===== src/rtl/mcrc_pkg.sv =====
// Shared defaults, state encoding and width sanity helper for the framed
// MODBUS-style CRC engine.
package mcrc_pkg;

    localparam int unsigned MCRC_DWIDTH = 8;
    localparam int unsigned MCRC_CWIDTH = 16;

    localparam logic [MCRC_CWIDTH-1:0] MCRC_INITIAL = 16'hFFFF;
    localparam logic [MCRC_CWIDTH-1:0] MCRC_POLY    = 16'hA001;
    localparam logic [MCRC_CWIDTH-1:0] MCRC_RESIDUE = 16'h0000;

    typedef enum logic {
        PASS   = 1'b0,
        APPEND = 1'b1
    } state_t;

    // The CRC is emitted as whole data words, so it must split evenly.
    function automatic bit widths_ok(input int unsigned cwidth, input int unsigned dwidth);
        return (dwidth != 0) && (cwidth >= dwidth) && ((cwidth % dwidth) == 0);
    endfunction

endpackage


===== src/rtl/mcrc_step.sv =====
// One full-word reflected CRC update: XOR the word in, then DWIDTH LSB-first
// shift/XOR iterations, all within one combinational cone.
module mcrc_step
    import mcrc_pkg::*;
#(
    parameter int unsigned        DWIDTH = MCRC_DWIDTH,
    parameter int unsigned        CWIDTH = MCRC_CWIDTH,
    parameter logic [CWIDTH-1:0]  POLY   = CWIDTH'(MCRC_POLY)
) (
    input  logic [CWIDTH-1:0] crc_in,
    input  logic [DWIDTH-1:0] data,
    output logic [CWIDTH-1:0] crc_out
);

    logic [CWIDTH-1:0] acc;

    // Loop bound is a parameter, so this unrolls into DWIDTH chained stages.
    always_comb begin
        acc = crc_in ^ CWIDTH'(data);
        for (int unsigned i = 0; i < DWIDTH; i++) begin
            acc = (acc >> 1) ^ (acc[0] ? POLY : '0);
        end
        crc_out = acc;
    end

endmodule


===== src/rtl/mcrc_frame.sv =====
// Frame-aware CRC engine: generate mode appends the CRC (low word first),
// check mode passes the frame through and reports pass/fail at its end.
module mcrc_frame
    import mcrc_pkg::*;
#(
    parameter int unsigned        DWIDTH  = MCRC_DWIDTH,
    parameter int unsigned        CWIDTH  = MCRC_CWIDTH,
    parameter logic [CWIDTH-1:0]  INITIAL = CWIDTH'(MCRC_INITIAL),
    parameter logic [CWIDTH-1:0]  POLY    = CWIDTH'(MCRC_POLY),
    parameter logic [CWIDTH-1:0]  RESIDUE = CWIDTH'(MCRC_RESIDUE)
) (
    input  logic              clk,
    input  logic              reset,
    input  logic              mode,
    input  logic              s_valid,
    output logic              s_ready,
    input  logic [DWIDTH-1:0] s_data,
    input  logic              s_last,
    output logic              m_valid,
    input  logic              m_ready,
    output logic [DWIDTH-1:0] m_data,
    output logic              m_last,
    output logic [CWIDTH-1:0] crc,
    output logic              done,
    output logic              crc_ok,
    output logic              busy
);

    localparam int unsigned NWORDS = CWIDTH / DWIDTH;
    localparam int unsigned CNTW   = $clog2(NWORDS + 1);

    if (!widths_ok(CWIDTH, DWIDTH)) begin : g_bad_width
        $error("mcrc_frame: CWIDTH must be a non-zero multiple of DWIDTH");
    end

    state_t            state;
    state_t            state_next;
    logic [CWIDTH-1:0] crc_q;
    logic [CWIDTH-1:0] crc_base;
    logic [CWIDTH-1:0] crc_next;
    logic [CWIDTH-1:0] shreg;
    logic [CNTW-1:0]   cnt;
    logic              frame_mode;
    logic              eff_mode;
    logic              s_fire;
    logic              a_fire;
    logic              cnt_last;

    // Mode is only taken from the port on a frame's first beat.
    assign eff_mode = busy ? frame_mode : mode;
    assign crc_base = busy ? crc_q : INITIAL;
    assign cnt_last = (cnt == CNTW'(1));
    assign s_fire   = (state == PASS) && s_valid && m_ready;
    assign a_fire   = (state == APPEND) && m_ready;
    assign crc      = crc_q;

    mcrc_step #(
        .DWIDTH (DWIDTH),
        .CWIDTH (CWIDTH),
        .POLY   (POLY)
    ) u_step (
        .crc_in  (crc_base),
        .data    (s_data),
        .crc_out (crc_next)
    );

    always_ff @(posedge clk) begin : fsm_state
        if (reset) begin
            state <= PASS;
        end else begin
            state <= state_next;
        end
    end

    // Zero-latency passthrough in PASS; APPEND drives the CRC words itself.
    always_comb begin : fsm_comb
        state_next = state;
        s_ready    = 1'b0;
        m_valid    = 1'b0;
        m_data     = '0;
        m_last     = 1'b0;
        case (state)
            PASS: begin
                s_ready = m_ready;
                m_valid = s_valid;
                m_data  = s_data;
                m_last  = eff_mode & s_last;
                if (s_valid && m_ready && s_last && !eff_mode) begin
                    state_next = APPEND;
                end
            end
            APPEND: begin
                m_valid = 1'b1;
                m_data  = shreg[DWIDTH-1:0];
                m_last  = cnt_last;
                if (m_ready && cnt_last) begin
                    state_next = PASS;
                end
            end
            default: state_next = PASS;
        endcase
    end

    always_ff @(posedge clk) begin : datapath
        if (reset) begin
            crc_q      <= INITIAL;
            shreg      <= '0;
            cnt        <= '0;
            frame_mode <= 1'b0;
            busy       <= 1'b0;
            done       <= 1'b0;
            crc_ok     <= 1'b0;
        end else begin
            done <= 1'b0;
            if (s_fire) begin
                crc_q <= crc_next;
                busy  <= 1'b1;
                if (!busy) begin
                    frame_mode <= mode;
                end
                if (s_last) begin
                    if (eff_mode) begin
                        crc_ok <= (crc_next == RESIDUE);
                        done   <= 1'b1;
                        crc_q  <= INITIAL;
                        busy   <= 1'b0;
                    end else begin
                        shreg <= crc_next;
                        cnt   <= CNTW'(NWORDS);
                    end
                end
            end
            // Generated CRC always matches by construction, so crc_ok is set.
            if (a_fire) begin
                shreg <= shreg >> DWIDTH;
                cnt   <= cnt - CNTW'(1);
                if (cnt_last) begin
                    done   <= 1'b1;
                    crc_ok <= 1'b1;
                    crc_q  <= INITIAL;
                    busy   <= 1'b0;
                end
            end
        end
    end

endmodule

===== config.mk =====
export PLATFORM = ihp-sg13g2
export DESIGN_NAME = mcrc_frame
export DESIGN_NICKNAME = d
export VERILOG_FILES = /design/src/rtl/mcrc_pkg.sv /design/src/rtl/mcrc_step.sv /design/src/rtl/mcrc_frame.sv
export SDC_FILE = /design/constraint.sdc
export NUM_CORES = 1
export LEC_CHECK = 0
export ABC_AREA = 1
export ABC_CLOCK_PERIOD_IN_PS = 1700
export BUFFER_PORTS_ARGS = -buffer_cell sg13g2_buf_2
export CAP_MARGIN = 0
export CORE_AREA = 25 25 111 130
export CTS_BUF_LIST = sg13g2_buf_8
export CTS_CLUSTER_DIAMETER = 40
export DETAILED_ROUTE_END_ITERATION = 12
export DIE_AREA = 0 0 136 155
export PLACE_DENSITY = 0.9
export SYNTH_ARGS = -nofsm -noshare
export SYNTH_HDL_FRONTEND = slang
export SYNTH_HIERARCHICAL = 1
export SYNTH_SLANG_ARGS = --single-unit
export TNS_END_PERCENT = 100

===== constraint.sdc =====
create_clock -name clk -period 1.7 [get_ports clk]
set_input_delay 0.255 -clock clk [delete_from_list [all_inputs] [get_ports clk]]
set_output_delay 0.255 -clock clk [all_outputs]
set_load 0.02 [all_outputs]

==> impl_metrics.sql <==
INSERT INTO impl_metrics (metric_group, metric, value, unit) VALUES
('sta', 'slew_headroom', '90.73', '%'),
('pwr', 'power.static_leakage', '230.6', 'nW'),
('cts', 'root_buffer', 'buf_8', ''),
('cts', 'numCtsBuffers', '9', ''),
('min_path', 'hold_class', 'in -> reg', ''),
('grt', 'global_route_wire_length_before_repair', '13.86', 'mm'),
('die', 'design.die.area', '21080', 'um^2'),
('grt', 'track_usage', '5.997', '%'),
('min_path', 'worst_hold_path.num_cells', '2', ''),
('place', 'detailed_place.area', '5157', 'um^2'),
('routing', 'detailroute.via_count', '2385', ''),
('routing', 'detailedRoute.firstPassIterationCount', '4', ''),
('worst_setup_path', 'worst_r2r_startpoint', 'busy', ''),
('place', 'dpl.hpwl', '7.143', 'mm'),
('worst_setup_path', 'critical_path.max_fanout', '5', ''),
('layout', 'fin_nets', '454', ''),
('grt', 'grt_antenna_before_repair', '0', ''),
('worst_setup_path', 'endpoint_kind', 'flop', ''),
('synth', 'ys_seq_elements', '39', ''),
('sta', 'timing.fmax', '0.5744', 'GHz'),
('status', 'failing_checks', 'negative setup slack', ''),
('sta', 'fanout_violations', '0', ''),
('layout', 'final_area', '5545', 'um^2'),
('worst_setup_path', 'data_arrival_at_the_endpoint_of_the_critical_path', '1.80', 'ns'),
('routing', 'wire_per_inst', '20.69', 'um'),
('die', 'starting_density', '51.54', '%'),
('die', 'die_width', '136', 'um'),
('pwr', 'worst_ir_drop_vdd', '4.384', 'mV'),
('min_path', 'hold-path-endpoint', 'frame_mode', ''),
('cts', 'ctsHtreeMaxLevel', '3', ''),
('synth', 'synth-seq-area-share', '42.51', '%'),
('synth', 'synth_top_cells_by_area', 'dfrbpq_1 43%, nor2_1 10%, nand2_1 9.2%', ''),
('cts', 'tritoncts_clock_tree', 'built', ''),
('die', 'fp.coreArea', '8720', 'um^2'),
('synth', 'synth_area_per_cell', '13.46', 'um^2'),
('min_path', 'hold_start', 'reset', ''),
('sta', 'timing.final.hold_violations', '0', ''),
('place', 'dpl_worst_slack', '0.01262', 'ns'),
('die', 'number_of_cell_rows', '27', ''),
('status', 'result_of_the_run', 'complete, but fails checks', ''),
('routing', 'route.final.wire_length', '9.206', 'mm'),
('sta', 'layout_min_cycle_time', '1.741', 'ns'),
('sta', 'drv_slew', '0', ''),
('die', 'pin_count', '44', ''),
('sta', 'holdWs', '0.2347', 'ns'),
('cts', 'insertion_delay', '0.17', 'ns'),
('sta', 'worst-slew-pin-transition', '0.2325', 'ns'),
('worst_setup_path', 'rr_endpoint', 'crc_ok', ''),
('worst_setup_path', 'crit_required', '1.75', 'ns'),
('die', 'nWellTaps', '0', ''),
('layout', 'antenna_diode_instance_count', '0', ''),
('grt', 'grt_start_max_net_pins', '9', ''),
('die', 'fp.dieH', '155', 'um'),
('cts', 'post_cts_hold_buffer_count', '0', ''),
('synth', 'syn_area', '4494', 'um^2'),
('cts', 'clock_tree.buffer_depth', '2', ''),
('synth', 'yosysTopAreaCellShare', '42.51', '%'),
('pwr', 'power-per-cell-area', '422.4', 'nW/um^2'),
('layout', 'area_growth', '23.38', '%'),
('synth', 'synthDominantAreaCellType', 'dfrbpq_1', ''),
('routing', 'route.detailed.vias_per_inst', '5.360', ''),
('routing', 'first_iter_violations', '208', ''),
('layout', 'post_route_cells_drive_above_1_share', '22.25', '%'),
('place', 'portBuffers', '43', ''),
('worst_setup_path', 'timing.reg2reg.worst_path_depth', '18', ''),
('place', 'routabilityCongestion', '0.4638', ''),
('synth', 'syn-instance-count', '334', ''),
('worst_setup_path', 'timing.critical_path.from_type', 'flop', ''),
('layout', 'layout.cells.most_common', 'nor2_1', ''),
('cts', 'cts.clk_slew.worst_paths', '0.03', 'ns'),
('cts', 'cts.sink_count', '39', ''),
('flow_run', 'max-cap-violations', '0', ''),
('sta', 'setup_viol', '3', ''),
('synth', 'ys_types', '24', ''),
('layout', 'most-common-layout-cells', '55 x nor2_1, 48 x nand2_1, 46 x buf_2', ''),
('routing', 'detail-route-antenna-nets', '0', ''),
('worst_setup_path', 'setup_slack_of_the_most_critical_reg_to_reg_path', '-0.04', 'ns'),
('routing', 'drc_errors', '0', ''),
('grt', 'grt_overflow', '0', ''),
('worst_setup_path', 'critical_path_class', 'reg -> reg', ''),
('sta', 'setup_repair_after_global_routing_missed_its_margin', 'true', ''),
('sta', 'timing.clock.skew', '0.003153', 'ns'),
('synth', 'yosysWarnings', '4', ''),
('sta', 'finalCritPeriodShare', '102.4', '%'),
('sta', 'worst_slack', '-0.04098', 'ns'),
('grt', 'number_of_global_route_vias_before_repair', '2247', '');
-- where the power goes --
group	internal, mW	switching, mW	total (mW)
sequential	1.27	0.0241	1.29
clock	0.401	0.260	0.661
combinational	0.160	0.228	0.387
-- worst max-delay path, cell delays in order, from the launching register on --
cell      delay, ns
dfrbpq_2       0.22
buf_2          0.09
nand2b_1       0.10
xor2_1         0.14
nand2_1        0.13
nand2_2        0.09
xnor2_1        0.11
nand2_2        0.09
nand2_2        0.06
nand2_1        0.07
nand3_1        0.07
nand2_2        0.07
nor2_2         0.07
nand2_2        0.06
nor2_2         0.06
nand2_2        0.05
nor2_2         0.06
nor2_2         0.04
nor2b_1        0.04
-- what timing repair did --
action                     in CTS  in global routing
setup endpoints to repair       1                  2
setup buffers                   3                  4
resized for setup               0                 21
pin swaps                       2                 15
-- sequential cells by signal, indices dropped and copies added (netlist names) --
| register | cells |
|---|---|
| crc | 16 |
| shreg | 16 |
| cnt | 2 |
| busy | 1 |
| crc_ok | 1 |
| done | 1 |
| frame_mode | 1 |
| state | 1 |
-- cells in the mapped netlist --
library cell / count
o21ai_1: 4
nand2_2: 8
buf_2: 2
xnor2_1: 16
nor2_2: 9
inv_4: 2
dfrbpq_1: 39
inv_1: 23
nand2_1: 57
nor3_1: 9
tiehi: 1
inv_2: 2
nor2_1: 62
nor2b_1: 11
xor2_1: 7
nand3_1: 7
buf_4: 1
buf_8: 4
nand2b_1: 21
and2_1: 1
nor2b_2: 1
buf_1: 11
a21oi_2: 1
a21oi_1: 35
-- cells by family after synthesis --
group,Yosys count,synth area share [%]
buffers and inverters,45,8.195
other,1,0.1615
AO/OA/AOI/OAI,40,8.195
flip-flops,39,42.51
XOR/XNOR,23,7.428
AND/OR/NAND/NOR,186,33.51
-- layer usage --
metal | track usage (%) | part of all wire, % | wire [um] | vias up
Metal1 | - | - | - | 1240
Metal4 | 0.08654 | 5.6 | 512 | 0
Metal2 | 17.24 | 59 | 5438 | 1048
Metal3 | 7.674 | 35 | 3255 | 97
Metal5 | 0 | 0 | 0 | -
-- layout make-up --
class,instances,area [um^2]
tie,39,283.0
multi-input combinational,249,2272
inverter,27,166.9
fill,457,3175
timing repair buffer,75,660.4
clock buffer,9,212.3
sequential,39,1912
clock inverter,7,38.10
-- worst max path at each step --
stage	end	startpoint	cells past startpoint
2_1_floorplan	crc_ok	busy	19
3_3_place_gp	crc_ok	busy	18
3_5_place_dp	crc_ok	busy	18
4_1_cts	crc_ok	busy	19
5_1_grt	crc_ok	busy	18
6_report	crc_ok	busy	18
-- through the flow --
step	util (%)	power, mW	std cells	setup TNS [ns]
2_1_floorplan	-	1.548	372	0
3_3_place_gp	59.13	1.641	422	0
3_5_place_dp	59.13	1.652	422	0
4_1_cts	62.28	2.321	441	0
5_1_grt	63.59	2.437	445	-0.5145
6_report	63.59	2.342	445	-0.06537
(Power assumes the default switching activity.)
